<file path="config.mk">
export PLATFORM = asap7
export DESIGN_NAME = mem_access_ctrl
export DESIGN_NICKNAME = d
export VERILOG_FILES = /design/src/rtl/mem_access_ctrl.sv
export SDC_FILE = /design/constraint.sdc
export NUM_CORES = 1
export LEC_CHECK = 0
export ABC_CLOCK_PERIOD_IN_PS = 430
export BUFFER_PORTS_ARGS = -buffer_cell BUFx2_ASAP7_75t_R
export CORE_UTILIZATION = 49
export CORNER = WC
export CTS_CLUSTER_DIAMETER = 40
export CTS_CLUSTER_SIZE = 40
export DETAILED_ROUTE_END_ITERATION = 12
export PLACE_DENSITY = 0.85
export SYNTH_ARGS = -nofsm -noshare
export SYNTH_HDL_FRONTEND = slang
export SYNTH_SLANG_ARGS = --single-unit
</file>
<file path="constraint.sdc">
# times in ps, capacitances in fF
create_clock -name clk -period 430 [get_ports clk]
set_input_delay 86 -clock clk [delete_from_list [all_inputs] [get_ports clk]]
set_output_delay 86 -clock clk [all_outputs]
set_load 1 [all_outputs]
</file>
<file path="src/rtl/mem_access_ctrl.sv">
// MEM-stage load/store controller in front of data_memory: one response per accepted request.
// Optional one-entry posted store buffer under `MEM_ACCESS_CTRL_STORE_BUFFER_EN.
module mem_access_ctrl #(
  parameter int MEM_DEPTH = 256
) (
  input  logic        clk,
  input  logic        rst,
  input  logic        req_valid,
  output logic        req_ready,
  input  logic        req_we,
  input  logic [15:0] req_addr,
  input  logic [15:0] req_wdata,
  output logic        rsp_valid,
  output logic [15:0] rsp_rdata,
  output logic        rsp_err,
  output logic        d_mem_write_en,
  output logic        d_mem_read,
  output logic [15:0] d_mem_addr,
  output logic [15:0] d_mem_write_data,
  input  logic [15:0] d_mem_read_data
);

  typedef enum logic [1:0] {IDLE, RD, WR, RSP} state_t;

  localparam logic [16:0] DEPTH = 17'(MEM_DEPTH);

  state_t      state;
  logic [15:0] addr_q;
  logic        in_range;
  logic        rd_en;

  assign in_range  = {1'b0, req_addr} < DEPTH;
  assign req_ready = (state == IDLE) && !rst;
  assign rd_en     = !rst && (state == RD);
  assign d_mem_read = rd_en;

`ifdef MEM_ACCESS_CTRL_STORE_BUFFER_EN
  logic        sb_valid;
  logic [15:0] sb_addr, sb_data;
  logic        drain, sb_hit;

  // The entry survives its own response cycle so a load issued right behind the
  // store can still be forwarded; it is written out in the following IDLE cycle.
  assign drain  = !rst && sb_valid && (state == IDLE);
  assign sb_hit = sb_valid && (sb_addr == req_addr);

  assign d_mem_write_en   = drain;
  assign d_mem_addr       = rd_en ? addr_q : (drain ? sb_addr : 16'h0);
  assign d_mem_write_data = drain ? sb_data : 16'h0;
`else
  logic [15:0] wdata_q;
  logic        wr_en;

  assign wr_en            = !rst && (state == WR);
  assign d_mem_write_en   = wr_en;
  assign d_mem_addr       = (rd_en || wr_en) ? addr_q : 16'h0;
  assign d_mem_write_data = wr_en ? wdata_q : 16'h0;
`endif

  always_ff @(posedge clk) begin
    if (rst) begin
      state     <= IDLE;
      addr_q    <= 16'h0;
      rsp_valid <= 1'b0;
      rsp_err   <= 1'b0;
      rsp_rdata <= 16'h0;
`ifdef MEM_ACCESS_CTRL_STORE_BUFFER_EN
      sb_valid  <= 1'b0;
      sb_addr   <= 16'h0;
      sb_data   <= 16'h0;
`else
      wdata_q   <= 16'h0;
`endif
    end else begin
      rsp_valid <= 1'b0;
      rsp_err   <= 1'b0;
      rsp_rdata <= 16'h0;
`ifdef MEM_ACCESS_CTRL_STORE_BUFFER_EN
      if (drain) sb_valid <= 1'b0;
`endif
      case (state)
        IDLE: if (req_valid) begin
          if (!in_range) begin
            rsp_valid <= 1'b1;
            rsp_err   <= 1'b1;
            state     <= RSP;
          end else if (req_we) begin
`ifdef MEM_ACCESS_CTRL_STORE_BUFFER_EN
            // a same-edge drain has already written the old entry
            sb_valid  <= 1'b1;
            sb_addr   <= req_addr;
            sb_data   <= req_wdata;
            rsp_valid <= 1'b1;
            state     <= RSP;
`else
            addr_q    <= req_addr;
            wdata_q   <= req_wdata;
            state     <= WR;
`endif
          end else begin
`ifdef MEM_ACCESS_CTRL_STORE_BUFFER_EN
            if (sb_hit) begin
              rsp_valid <= 1'b1;
              rsp_rdata <= sb_data;
              state     <= RSP;
            end else begin
              addr_q <= req_addr;
              state  <= RD;
            end
`else
            addr_q <= req_addr;
            state  <= RD;
`endif
          end
        end
        RD: begin
          rsp_valid <= 1'b1;
          rsp_rdata <= d_mem_read_data;
          state     <= RSP;
        end
        WR: begin
          rsp_valid <= 1'b1;
          state     <= RSP;
        end
        RSP:     state <= IDLE;
        default: state <= IDLE;
      endcase
    end
  end

endmodule

</file>
<file path="asap7_excerpts/config.mk">
# Some lines of asap7/config.mk
# The design's config.mk overrides what is set with ?=.
export DONT_USE_CELLS          = *x1p*_ASAP7* *xp*_ASAP7*
export DONT_USE_CELLS          += SDF* ICG*
export PLACE_DENSITY ?= 0.60
export MIN_ROUTING_LAYER       ?= M2
export MIN_CLK_ROUTING_LAYER   ?= M4
export MAX_ROUTING_LAYER       ?= M7
</file>
<file path="asap7_excerpts/tech.lef">
# Some lines of asap7/lef/asap7_tech_1x_201209.lef
LAYER M1
  TYPE ROUTING ;
  DIRECTION VERTICAL ;
  PITCH 0.036 ;
  WIDTH 0.018 ;
END M1
LAYER M2
  TYPE ROUTING ;
  DIRECTION HORIZONTAL ;
  WIDTH 0.018 ;
  PITCH 0.045 0.036 ;
END M2
LAYER M3
  TYPE ROUTING ;
  DIRECTION VERTICAL ;
  PITCH 0.036 ;
  WIDTH 0.018 ;
END M3
LAYER M4
  TYPE ROUTING ;
  DIRECTION HORIZONTAL ;
  PITCH 0.048 ;
  WIDTH 0.024 ;
END M4
LAYER M5
  TYPE ROUTING ;
  DIRECTION VERTICAL ;
  PITCH 0.048 ;
  WIDTH 0.024 ;
END M5
LAYER M6
  TYPE ROUTING ;
  DIRECTION HORIZONTAL ;
  PITCH 0.064 ;
  WIDTH 0.032 ;
END M6
LAYER M7
  TYPE ROUTING ;
  DIRECTION VERTICAL ;
  PITCH 0.064 ;
  WIDTH 0.032 ;
  TYPE ROUTING ;
  DIRECTION VERTICAL ;
END M7
# Some lines of asap7/lef/asap7sc7p5t_28_R_1x_220121a.lef
SITE asap7sc7p5t
  CLASS CORE ;
  SIZE 0.054 BY 0.270 ;
END asap7sc7p5t
</file>
<file path="asap7_excerpts/setRC.tcl">
# Some lines of asap7/setRC.tcl
# Resistance in kohm and capacitance in fF, per um of wire. Final timing uses extracted values instead.
set_layer_rc -layer M2 -resistance 4.62311E-02 -capacitance 1.84542E-01
set_layer_rc -layer M3 -resistance 3.63251E-02 -capacitance 1.53955E-01
set_layer_rc -layer M4 -resistance 2.03083E-02 -capacitance 1.89434E-01
set_layer_rc -layer M5 -resistance 1.93005E-02 -capacitance 1.71593E-01
set_layer_rc -layer M6 -resistance 1.18619E-02 -capacitance 1.76146E-01
set_layer_rc -layer M7 -resistance 1.25311E-02 -capacitance 1.47030E-01
set_wire_rc -signal -resistance 3.23151E-02 -capacitance 1.73323E-01
set_wire_rc -clock -resistance 5.13971E-02 -capacitance 1.44549E-01
</file>
<file path="asap7_excerpts/cells.lib">
/* Excerpt of the cell library that the flow read, with its values unchanged. Cells: for some kinds
   of gate, the type with the most total area after synthesis (run 1). Some cells of the worst setup
   path after layout (run 1) are included. Delay tables are given for some arcs of that path.
   Further tables are examples, with their first few index points only. Units and nominal
   conditions, the same in each file, are given once. Other cells, attributes and tables are
   omitted. */
/* asap7/lib/NLDM/asap7sc7p5t_AO_RVT_SS_nldm_211120.lib.gz */
library (asap7sc7p5t_AO_RVT_SS_nldm_211120) {
  delay_model : table_lookup;
  capacitive_load_unit (1,ff);
  leakage_power_unit : "1pW";
  time_unit : "1ps";
  voltage_unit : "1V";
  nom_temperature : 100;
  nom_voltage : 0.63;
  operating_conditions (PVT_0P63V_100C) {
    process : 1;
    temperature : 100;
    voltage : 0.63;
  }
  cell (AO21x1_ASAP7_75t_R) {
    area : 0.08748;
    leakage_power () {
      value : 1595.57;
    }
    pin (Y) {
      direction : output;
      function : "(A1 * A2) + (B)";
    }
    pin (A1) {
      direction : input;
      capacitance : 0.514506;
    }
    pin (A2) {
      direction : input;
      capacitance : 0.528252;
    }
    pin (B) {
      direction : input;
      capacitance : 0.529141;
    }
  }
}
/* asap7/lib/NLDM/asap7sc7p5t_INVBUF_RVT_SS_nldm_220122.lib.gz */
library (asap7sc7p5t_INVBUF_RVT_SS_nldm_211120) {
  lu_table_template (delay_template_7x7_x1) {
    variable_1 : input_net_transition;
    variable_2 : total_output_net_capacitance;
  }
  cell (BUFx2_ASAP7_75t_R) {
    area : 0.0729;
    pin (Y) {
      direction : output;
      function : "A";
      timing () {
        related_pin : "A";
        timing_sense : positive_unate;
        timing_type : combinational;
        cell_rise (delay_template_7x7_x1) {
          index_1 ("5, 10, 20, 40, 80, 160, 320");
          index_2 ("1.44, 2.88, 5.76, 11.52, 23.04, 46.08, 92.16");
          values ( \
            "24.4071, 29.7048, 39.3654, 58.0474, 95.0163, 168.819, 316.285", \
            "26.3042, 31.6256, 41.1868, 59.9505, 96.839, 170.67, 318.201", \
            "29.897, 35.1704, 44.8399, 63.53, 100.531, 174.337, 321.807", \
            "36.702, 41.9959, 51.6744, 70.2806, 107.291, 181.112, 328.579", \
            "46.8935, 52.3365, 62.1418, 80.8792, 117.768, 191.583, 339.081", \
            "60.9308, 66.7068, 76.5867, 95.437, 132.318, 205.994, 353.48", \
            "79.8397, 86.3696, 96.8407, 115.442, 152.355, 226.391, 373.977" \
          );
        }
      }
    }
    pin (A) {
      direction : input;
      capacitance : 0.5065;
    }
  }
  cell (INVx1_ASAP7_75t_R) {
    area : 0.04374;
    leakage_power () {
      value : 707.158;
    }
    pin (Y) {
      direction : output;
      function : "!A";
    }
    pin (A) {
      direction : input;
      capacitance : 0.578766;
    }
  }
}
/* asap7/lib/NLDM/asap7sc7p5t_SEQ_RVT_SS_nldm_220123.lib */
library (asap7sc7p5t_SEQ_RVT_SS_nldm_220123) {
  lu_table_template (delay_template_7x7) {
    variable_1 : input_net_transition;
    variable_2 : total_output_net_capacitance;
  }
  power_lut_template (passive_power_template_7x1) {
    variable_1 : input_transition_time;
  }
  cell (DFFHQNx1_ASAP7_75t_R) {
    area : 0.2916;
    leakage_power () {
      value : 3148.24;
    }
    pin (QN) {
      direction : output;
      function : "IQN";
      timing () {
        related_pin : "CLK";
        timing_sense : non_unate;
        timing_type : rising_edge;
        cell_fall (delay_template_7x7) {
          index_1 ("5, 10, 20, 40, 80, 160, 320");
          index_2 ("0.72, 1.44, 2.88, 5.76, 11.52, 23.04, 46.08");
          values ( \
            "68.9433, 77.2515, 90.3294, 109.369, 140.568, 197.644, 309.42", \
            "70.7562, 79.0601, 92.1511, 111.196, 142.39, 199.458, 311.233", \
            "74.375, 82.6789, 95.7604, 114.813, 145.952, 203.077, 314.854", \
            "81.2066, 89.5065, 102.591, 121.647, 152.842, 209.916, 321.694", \
            "91.8459, 100.137, 113.216, 132.27, 163.476, 220.554, 332.333", \
            "106.723, 115.02, 128.135, 147.19, 178.431, 235.508, 347.295", \
            "127.73, 135.986, 149.019, 168.13, 199.333, 256.593, 368.331" \
          );
        }
      }
    }
    pin (CLK) {
      direction : input;
      capacitance : 0.446638;
      internal_power () {
        when : "(!D * !QN)";
        fall_power (passive_power_template_7x1) {
          index_1 ("5, 10, 20");
          values ( \
            "0.451302, 0.449199, 0.445102" \
          );
        }
      }
    }
    pin (D) {
      direction : input;
      capacitance : 0.524726;
    }
    ff (IQN,IQNN) {
      clocked_on : "CLK";
      next_state : "!D";
    }
  }
}
/* asap7/lib/NLDM/asap7sc7p5t_SIMPLE_RVT_SS_nldm_211120.lib.gz */
library (asap7sc7p5t_SIMPLE_RVT_SS_nldm_211120) {
  lu_table_template (delay_template_7x7_x1) {
    variable_1 : input_net_transition;
    variable_2 : total_output_net_capacitance;
  }
  cell (AND2x2_ASAP7_75t_R) {
    area : 0.08748;
    leakage_power () {
      value : 2258.46;
    }
    pin (Y) {
      direction : output;
      function : "(A * B)";
    }
    pin (A) {
      direction : input;
      capacitance : 0.447496;
    }
    pin (B) {
      direction : input;
      capacitance : 0.490388;
    }
  }
  cell (NOR2x1_ASAP7_75t_R) {
    area : 0.08748;
    leakage_power () {
      value : 1352.53;
    }
    pin (Y) {
      direction : output;
      function : "(!A * !B)";
      timing () {
        related_pin : "B";
        timing_sense : negative_unate;
        timing_type : combinational;
        cell_rise (delay_template_7x7_x1) {
          index_1 ("5, 10, 20, 40, 80, 160, 320");
          index_2 ("0.72, 1.44, 2.88, 5.76, 11.52, 23.04, 46.08");
          values ( \
            "12.1889, 16.9342, 26.1668, 44.5129, 81.1016, 154.208, 300.317", \
            "13.4956, 18.2622, 27.5688, 45.9378, 82.7083, 155.675, 301.895", \
            "16.5138, 21.2471, 30.6211, 48.9933, 85.4895, 158.619, 304.702", \
            "20.4932, 26.8619, 36.9603, 55.316, 91.9271, 164.929, 310.919", \
            "25.4163, 33.7926, 47.462, 68.3238, 104.858, 177.894, 323.032", \
            "30.898, 42.3245, 60.5409, 88.2329, 130.883, 203.894, 349.498", \
            "36.5327, 51.5052, 75.9461, 112.316, 169.817, 256.109, 400.973" \
          );
        }
      }
    }
    pin (A) {
      direction : input;
      capacitance : 0.940205;
    }
    pin (B) {
      direction : input;
      capacitance : 0.955654;
    }
  }
}
</file>
; The excerpt's cells in the synthesized netlist (run 1)
[synth_cells_by_type]
columns = cell, count, area_um2
row1 = DFFHQNx1, 52, 15.163
row2 = NOR2x1, 41, 3.587
row3 = AND2x2, 33, 2.887
row4 = INVx1, 39, 1.706
row5 = AO21x1, 17, 1.487
row6 = BUFx2, 18, 1.312
row7 = other types (14), 54, 5.438
row8 = total, 254, 31.580

; Worst setup path after layout (run 1), arc by arc
; Loads are pin plus wire capacitance. Wire resistance can move a delay away from a plain table lookup.
[layout_path_start]
kind = register -> output
launch_clk_at_ps = 85.0
[layout_path_arcs]
columns = cell, pins, edges, input_wire_delay_ps, input_transition_ps, fanout, load_fF, cell_delay_ps
row1 = DFFHQNx1, CLK to QN, rise to fall, 0.0, 71.1, 2, 1.66, 99.7
row2 = BUFx3, A to Y, fall to fall, 0.1, 42.7, 4, 3.01, 41.3
row3 = OR3x1, A to Y, fall to fall, 0.3, 18.4, 1, 1.16, 46.2
row4 = BUFx6f, A to Y, fall to fall, 0.1, 23.2, 17, 18.92, 44.3
row5 = NOR2x1, B to Y, fall to rise, 1.8, 41.9, 1, 0.76, 21.1
row6 = BUFx2, A to Y, rise to rise, 0.1, 26.2, 1, 1.21, 31.1
[layout_path_end]
arrival_ps = 371.3
t_required_ps = 344.0
slack_ps = -27.3

==> results of run 1 <==
## state kept, by name, summed over array words and instances, names as in the netlist
name	count
rsp_err	1
rsp_valid	1
rsp_rdata	16
wdata_q	16
addr_q	16
state	2
## per-layer routing
metal / GRT usage, % / part of all wire [%]
M2: 14.81 / 33
M3: 14.17 / 45
M4: 4.653 / 13
M5: 4.511 / 8.7
M6: 0 / 0
M7: 0 / 0
## power by group
| group | switching [W] | internal, W |
|---|---|---|
| sequential | 0.000000800 | 0.000115 |
| clock | 0.0000343 | 0.0000168 |
| combinational | 0.0000139 | 0.0000152 |
## final timing paths
| check | to | depth (start not counted) | slack [ps] | startpoint |
|---|---|---|---|---|
| worst max-delay path | d_mem_write_data[15] | 5 | -27 | state[1]$_SDFFE_PP0P_ |
| worst min-delay path | rsp_rdata[2]$_SDFF_PP0_ | 2 | 16 | d_mem_read_data[2] |
| worst max register to register | wdata_q[12]$_SDFFE_PP0P_ | 6 | 43 | state[0]$_SDFFE_PP0P_ |
| worst min register to register | addr_q[14]$_SDFFE_PP0P_ | 1 | 83 | addr_q[14]$_SDFFE_PP0P_ |
## timing repair
| item | CTS | global route |
|---|---|---|
| gates resized for setup | 42 | 14 |
| setup endpoints to repair | 34 | 34 |
| setup buffers | 4 | 0 |
| pin swaps | 0 | 0 |
| gates cloned | 1 | 0 |
## Yosys cell counts
library cell,number
OR3x1,3
OR5x1,1
OA211x2,10
NOR2x1,41
BUFx3,2
OR4x1,3
AND3x1,17
AND5x1,1
NOR2x2,1
OR2x2,1
NAND2x2,1
NAND2x1,10
AND2x2,33
XOR2x2,1
INVx1,39
BUFx2,18
AO21x1,17
BUFx6f,2
OA21x2,1
DFFHQNx1,52
## cell families after synthesis
group                  count (synthesis)
AO/OA/AOI/OAI                         28
flip-flops                            52
AND/OR/NAND/NOR                      112
buffers and inverters                 61
XOR/XNOR                               1
## critical path: stages (launching register included)
cell and delay [ps]:
DFFHQNx1 100, BUFx3 41, OR3x1 46, BUFx6f 44, NOR2x1 21, BUFx2 31
## cells in the final DEF (no fill, tap or decap), types with 3 or more instances in the layout
master and count:
NOR2x1 28, AND3x1 17, NAND2x1 9, BUFx6f 4, NOR2x2 14, INVx1 38, OA211x2 10, BUFx3 33
BUFx2 85, DFFHQNx1 52, OR3x1 3, OR4x1 3, AO21x1 17, AND2x2 33
## stage by stage
step | setup WS [ps] | setup TNS (ps) | util [%] | std cells | hold slack, ps
4_1_cts | -26.86 | -608.2 | 66.61 | 416 | 15.76
6_report | -27.25 | -660.1 | 68.01 | 416 | 16.48
3_3_place_gp | 25.40 | 0 | 63.79 | 403 | 84.30
3_5_place_dp | 20.94 | 0 | 63.79 | 403 | 83.84
5_1_grt | -44.00 | -1222 | 68.01 | 416 | 9.964
2_1_floorplan | 32.87 | 0 | - | 254 | 81.61
## cell type report
class | count | area [um2]
clock buffer | 7 | 0.5978
fill | 340 | 20.02
timing repair buffer | 118 | 9.564
inverter | 39 | 1.720
sequential | 52 | 15.16
clock inverter | 1 | 0.07290
tap | 58 | 1.691
multi-input combinational | 141 | 13.75
==> results_dict.tcl, run 1 <==
set metrics [dict create \
    ys_types 20 \
    arrival_ps 371 \
    post_route_cells_drive_above_1_share_pct 52.79 \
    synth_fa_ha_area_share_pct 0 \
    tritoncts "built" \
    clk_pin_slew_ps 71 \
    wl_m3_um 278 \
    ys_seq_area_share_pct 48.01 \
    clock_sinks 52 \
    wl_per_cell_um 1.488 \
    violations "setup timing" \
    finClkSkew_ps 8.755 \
    worstPathRequired_ps 344 \
    max_freq_mhz 2187 \
    ys_top_cells_by_area "DFFHQNx1, NOR2x1, AND2x2" \
    synth_comb_area_leader "simple AND/OR/NAND/NOR gates" \
    synth_fp_nets 306 \
    die_w_um 10.03 \
    vias 2321 \
    maxSlewViolCount 0 \
    slew_headroom_pct 72.98 \
    setup_viol 33 \
    drt-m2-wl_um 205 \
    outcome "finished with violations" \
    syn_area_per_cell_um2 0.1243 \
    wl_um 619 \
    fp.coreArea_um2 62.58 \
    grt.total_usage_pct 7.695 \
    fin_crit_ps 457.3 \
    cts_max_level 2 \
    worst_pin_slew_ps 86.45 \
    place.gp.congestion 0.5366 \
    wl_m4_um 80 \
    drtAntennaViolNets 0 \
    dpl_cell_area_um2 39.92 \
    cts_buffers 5 \
    hold_violations 0 \
    drt_first_pass_iters 3 \
    setup_slack_ps -27.25 \
    root_buffer "BUFx2" \
    clkLatencyLatePin_ps 85 \
    netlist_instances 254 \
    cellLeakagePower_nw 612.3 \
    p_per_area_nw_per_um2 4620 \
    vias_per_cell 5.579 \
    synth_xor_area_share_pct 0.5078 \
    antenna_cells 0 \
    syn2layout_area_growth_pct 34.77 \
    drtIter0Drc 19 \
    maxCapViolations 0 \
    finalNetCount 409 \
    rsz0062_at_grt "yes" \
    die_height_um 10.03 \
    synth_top_cell_area_share_pct 48.01 \
    cts_hold_buf 0 \
    ys_ff_latch 52 \
    finalCritPeriodShare_pct 106.3 \
    die-area_um2 100.6 \
    grt_max_degree 45 \
    portBuffers 104 \
    design_area_um2 42.56 \
    synth_compound_area_share_pct 8.726 \
    worstSetupEndpointType "output pin" \
    drc 0 \
    yosysTopAreaCell "DFFHQNx1" \
    initial_core_util_pct 50.47 \
    ir_drop_mv 1.567 \
    std_cell_rows 29 \
    dp_hpwl_um 478 \
    syn_area_um2 31.58 \
    min_path_type "input pin to register" \
    grt_pass1_wl_um 991 \
    cp-start-kind "register" \
    yosys.area_share.simple_pct 31.72 \
    overflow 0 \
    clock_path_buffers 2 \
    critPathKind "register to output pin" \
    power_w 0.0001966 \
    yosys_warnings 1 \
    grt_pass1_vias 2405 \
    io-pin-count 105 \
    cp_max_fo 17 \
]
No activity file was read; power rests on OpenSTA's default activity.
==> inputs of run 2 (changes only) <==
Settings changed: PLACE_DENSITY 0.85 to 0.81.
==> run 2 against run 1 <==
Against the previous run: the run still ends with setup timing unresolved; register-to-register slack improved by 6 ps; global-route usage decreased by 0.17 points; largest power group unchanged; critical endpoint is now d_mem_addr[12]; cell area increased by 1.2%; core utilization increased by 0.82 points; clock power increased by 66%; flip-flop and latch count unchanged.
==> results_dict.tcl, run 2 (synthesis results as in run 1) <==
set metrics [dict create \
    outcome "finished with violations" \
    violations "setup timing" \
    clkLatencyLatePin_ps 86 \
    maxCapViolations 0 \
    min_path_type "input pin to register" \
    io-pin-count 105 \
    slew_headroom_pct 63.09 \
    worstPathRequired_ps 344 \
    drtIter0Drc 37 \
    drtAntennaViolNets 0 \
    antenna_cells 0 \
    tns_ps -718.9 \
    cts_max_level 2 \
    finalCritPeriodShare_pct 106.0 \
    vias 2303 \
    vias_per_cell 5.563 \
    cp-start-kind "register" \
    cp_max_fo 8 \
    wl_per_cell_um 1.469 \
    power_w 0.0002302 \
    layout_common_cells "BUFx2, DFFHQNx1, INVx1" \
    p_per_area_nw_per_um2 5346 \
    clock_sinks 52 \
    wl_m3_um 271 \
    max_freq_mhz 2194 \
    cts_buffers 5 \
    arrival_ps 370 \
    seq_power_share_pct 50.4 \
    place.gp.congestion 0.5304 \
    finClkSkew_ps 9.586 \
    grt_pass1_wl_um 966 \
    p_comb_share_pct 12.7 \
    initial_core_util_pct 50.47 \
    intPower_w 0.0001793 \
    worst_pin_slew_ps 118.1 \
    rsz0062_at_grt "yes" \
    overflow 0 \
    ir_drop_mv 2.044 \
    finalNetCount 407 \
    setup_slack_ps -25.80 \
    maxSlewViolCount 0 \
    drt_first_pass_iters 2 \
    grt_max_degree 38 \
    clock_path_buffers 2 \
    die-area_um2 100.6 \
    p_switching_w 0.00005029 \
    final_common_cell "BUFx2" \
    std_cell_rows 29 \
    fin_crit_ps 455.8 \
    syn2layout_area_growth_pct 36.38 \
    portBuffers 104 \
    netSwitchingFraction_pct 21.84 \
    root_buffer "BUFx2" \
    fp.coreArea_um2 62.58 \
    critPathKind "register to output pin" \
    setup_viol 33 \
    critical_path.cell_chain "XOR2x2, NAND2x2, BUFx6f, NOR2x1, BUFx3" \
    hold_violations 0 \
    dp_hpwl_um 454.5 \
    tritoncts "built" \
    wl_um 608 \
    critical_path.max_stage_delay_ps 105 \
    cpMaxStageDelayCell "DFFHQNx1" \
    grt_pass1_vias 2313 \
    grt.total_usage_pct 7.525 \
    cts_hold_buf 0 \
    wl_m4_um 69 \
    die_w_um 10.03 \
    worstSetupEndpointType "output pin" \
    drc 0 \
    post_route_cells_drive_above_1_share_pct 52.25 \
    clk_pin_slew_ps 74 \
    die_height_um 10.03 \
    drt-m2-wl_um 212 \
    cellLeakagePower_nw 628.0 \
    pwr-share-clk_pct 36.9 \
    top_regs "addr_q (16), rsp_rdata (16), wdata_q (16)" \
]
==> run 2: changes by cell type in the layout (fill, tap and decap cells not counted) <==
cell,before,now
BUFx24,0,2
NOR2x2,14,13
INVx3,1,0
BUFx2,85,81
BUFx3,33,35
BUFx4f,2,1
NOR2x1,28,29
==> run 2: per-layer routing <==
metal  vias to the layer above  GRT usage [%]
M7                           -              0
M6                           0              0
M5                           2          4.000
M4                          64          4.408
M3                         140          13.98
M2                        1125          14.81
M1                         972              -
==> run 2: critical path, delay by kind of cell (launching register included) <==
family | cells | cell delay [ps]
flops | 1 | 105
buf+inv | 2 | 74
xor+xnor | 1 | 54
simple gates | 2 | 46
==> run 2: final cells by class <==
type	instances	area, um2
clock buffers	8	1.356
multi-input cells	141	13.69
inverters	39	1.720
well taps	58	1.691
fillers	350	19.51
flip-flops and latches	52	15.16
repair buffers	116	9.448
==> run 2: per-stage QoR <==
| step | hold slack, ps | utilization (%) | cell area, um2 | worst slack, ps | cells |
|---|---|---|---|---|---|
| final | 15.96 | 68.83 | 43.07 | -25.80 | 414 |
| after global routing | 5.227 | 68.83 | 43.07 | -44.76 | 414 |
| after CTS | 13.11 | 67.52 | 42.25 | -26.72 | 414 |
| after detailed placement | 83.76 | 63.58 | 39.79 | 32.26 | 401 |
| after global placement | 84.52 | 63.58 | 39.79 | 34.32 | 401 |
| after floorplan | 81.61 | - | 31.58 | 32.87 | 254 |
==> run 2: repair_timing <==
action                     CTS  global route
setup endpoints to repair   34            34
setup buffers                4             0
gates cloned                 1             0
pin swaps                    0             0
gates resized for setup     43            13
==> run 2: final timing paths <==
check / from / cells after the start / endpoint / slack (ps)
min reg2reg: addr_q[11]$_SDFFE_PP0P_ / 1 / addr_q[11]$_SDFFE_PP0P_ / 84
max reg2reg: state[0]$_SDFFE_PP0P_ / 6 / addr_q[0]$_SDFFE_PP0P_ / 49
max: state[0]$_SDFFE_PP0P_ / 5 / d_mem_addr[12] / -26
min: d_mem_read_data[4] / 2 / rsp_rdata[4]$_SDFF_PP0_ / 16
==> run 2: power by group through the flow <==
stage               Combinational [W]  Sequential, W  Clock (W)
floorplan                   0.0000144       0.000121          0
global placement            0.0000239       0.000121          0
detailed placement          0.0000241       0.000121          0
CTS                         0.0000274       0.000116  0.0000857
global route                0.0000308       0.000116  0.0000888
finish                      0.0000293       0.000116  0.0000850
==> inputs of run 3 (changes only) <==
Settings changed: TNS_END_PERCENT set to 5.
==> run 3 against run 2 <==
Against the previous run: the flow still finishes with violations (setup timing); global-route usage down 0.065 points; non-clock buffer count shrank 2; critical path depth is the same; cell count fell by 0.48%; total power shrank 1.5%; clock skew decreased by 0.10 ps; via count shrank 1.7%; count of clock-buffer cells in the layout unchanged; die area unchanged; wire length decreased by 2.1%; critical endpoint is now d_mem_write_data[9].
==> results_dict.tcl, run 3 (synthesis results as in run 1) <==
set metrics [dict create \
    worstPathRequired_ps 344 \
    arrival_ps 369 \
    grt_pass1_vias 2304 \
    reg2reg_depth 6 \
    p_per_area_nw_per_um2 5405 \
    post_route_cells_drive_above_1_share_pct 48.31 \
    antenna_cells 0 \
    stdcell_count 412 \
    finalCritPeriodShare_pct 105.7 \
    worstSetupEndpointType "output pin" \
    drtIter0Drc 37 \
    reg2reg_from "state[0]$_SDFFE_PP0P_" \
    die-area_um2 100.6 \
    finClkSkew_ps 9.483 \
    holdPathStages 2 \
    grt_max_degree 38 \
    reg2reg_setup_slack_ps 50 \
    m3_usage_pct 13.83 \
    setup_slack_ps -24.66 \
    maxCapViolations 0 \
    portBuffers 104 \
    die_height_um 10.03 \
    tns_ps -719.3 \
    clk_pin_slew_ps 74 \
    power_w 0.0002268 \
    grt_use_m4_pct 4.408 \
    overflow 0 \
    dp_hpwl_um 454.5 \
    cp_max_fo 17 \
    drt_first_pass_iters 3 \
    top_regs "addr_q (16), rsp_rdata (16), wdata_q (16)" \
    wl_m3_um 257 \
    crit_path_end "d_mem_write_data[9]" \
    syn2layout_area_growth_pct 32.87 \
    design_area_um2 41.96 \
    outcome "finished with violations" \
    vias 2265 \
    ir_drop_mv 2.048 \
    slew_headroom_pct 62.92 \
    final_common_cell "BUFx2" \
    n_fill_cell 358 \
    busiest_layer "M2" \
    setup_viol 34 \
    dpl_cell_area_um2 39.79 \
    worst_pin_slew_ps 118.7 \
    wl_per_cell_um 1.444 \
    dp.cells 401 \
    fin_crit_ps 454.7 \
    clkLatencyLatePin_ps 86 \
    cts_max_level 2 \
    wl_um 595 \
    drtAntennaViolNets 0 \
    place.gp.congestion 0.5304 \
    cellLeakagePower_nw 607.5 \
    maxSlewViolCount 0 \
    setup.worst_path.start "state[1]$_SDFFE_PP0P_" \
    clock_path_buffers 2 \
    grt_util_m2_pct 14.66 \
    std_cell_rows 29 \
    violations "setup timing" \
    critPathKind "register to output pin" \
    io-pin-count 105 \
    grt.total_usage_pct 7.460 \
    drt-m2-wl_um 212 \
    fp.coreArea_um2 62.58 \
    finalNetCount 405 \
    cts_hold_buf 0 \
    grt_pass1_wl_um 958 \
    die_w_um 10.03 \
    rsz0062_at_grt "yes" \
    cts_buffers 5 \
    max_freq_mhz 2199 \
    rr_endpoint "addr_q[0]$_SDFFE_PP0P_" \
    clock_sinks 52 \
    initial_core_util_pct 50.47 \
    tritoncts "built" \
    cp-start-kind "register" \
    vias_per_cell 5.498 \
    pre_cts_slack_ps 32.26 \
    root_buffer "BUFx2" \
    min_path_type "input pin to register" \
    wl_m4_um 70 \
    hold_violations 0 \
    layout_common_cells "BUFx2, DFFHQNx1, NOR2x1" \
    drc 0 \
]
==> run 3: worst max-delay path, cell delays in order, from the launching register on <==
cell	delay, ps
DFFHQNx1	99
BUFx3	41
OR3x1	46
BUFx6f	42
NOR2x1	20
BUFx3	28
==> run 3: final cells by class <==
type / count / area [um2] / area share (%)
multi-input combinational: 141 / 12.93 / 30.82
tap: 58 / 1.691 / 4.031
timing repair buffer: 114 / 9.098 / 21.68
clock buffer: 8 / 1.356 / 3.231
sequential: 52 / 15.16 / 36.14
inverter: 39 / 1.720 / 4.100
==> run 3: per-layer routing <==
| layer | share of wire [%] | up-vias |
|---|---|---|
| M2 | 36 | 1090 |
| M6 | 0 | 0 |
| M5 | 9.1 | 2 |
| M3 | 43 | 141 |
| M4 | 12 | 64 |
| M1 | - | 968 |
| M7 | 0 | - |
==> run 3: what timing repair did <==
item | 4_1_cts | 5_1_grt
setup buffers | 3 | 0
endpoints found under the hold margin | 0 | 0
resized for setup | 38 | 0
endpoints found under the setup margin | 34 | 34
==> run 3: power breakdown <==
part	switching (W)	internal, W
clock network	0.0000358	0.0000492
registers	0.000000806	0.000115
logic	0.0000118	0.0000136
==> run 3: worst min path at each step <==
stage / slack (ps) / start / endpoint
floorplan: 82 / addr_q[10]$_SDFFE_PP0P_ / addr_q[10]$_SDFFE_PP0P_
global placement: 85 / addr_q[10]$_SDFFE_PP0P_ / addr_q[10]$_SDFFE_PP0P_
detailed placement: 84 / addr_q[11]$_SDFFE_PP0P_ / addr_q[11]$_SDFFE_PP0P_
global route: 5 / d_mem_read_data[13] / rsp_rdata[13]$_SDFF_PP0_
finish: 16 / d_mem_read_data[4] / rsp_rdata[4]$_SDFF_PP0_
CTS: 13 / d_mem_read_data[2] / rsp_rdata[2]$_SDFF_PP0_
==> run 3: through the flow <==
step,hold WS (ps),utilization (%)
6_report,16.20,67.05
3_5_place_dp,83.76,63.58
4_1_cts,13.11,67.05
2_1_floorplan,81.61,-
5_1_grt,5.227,67.05
3_3_place_gp,84.52,63.58
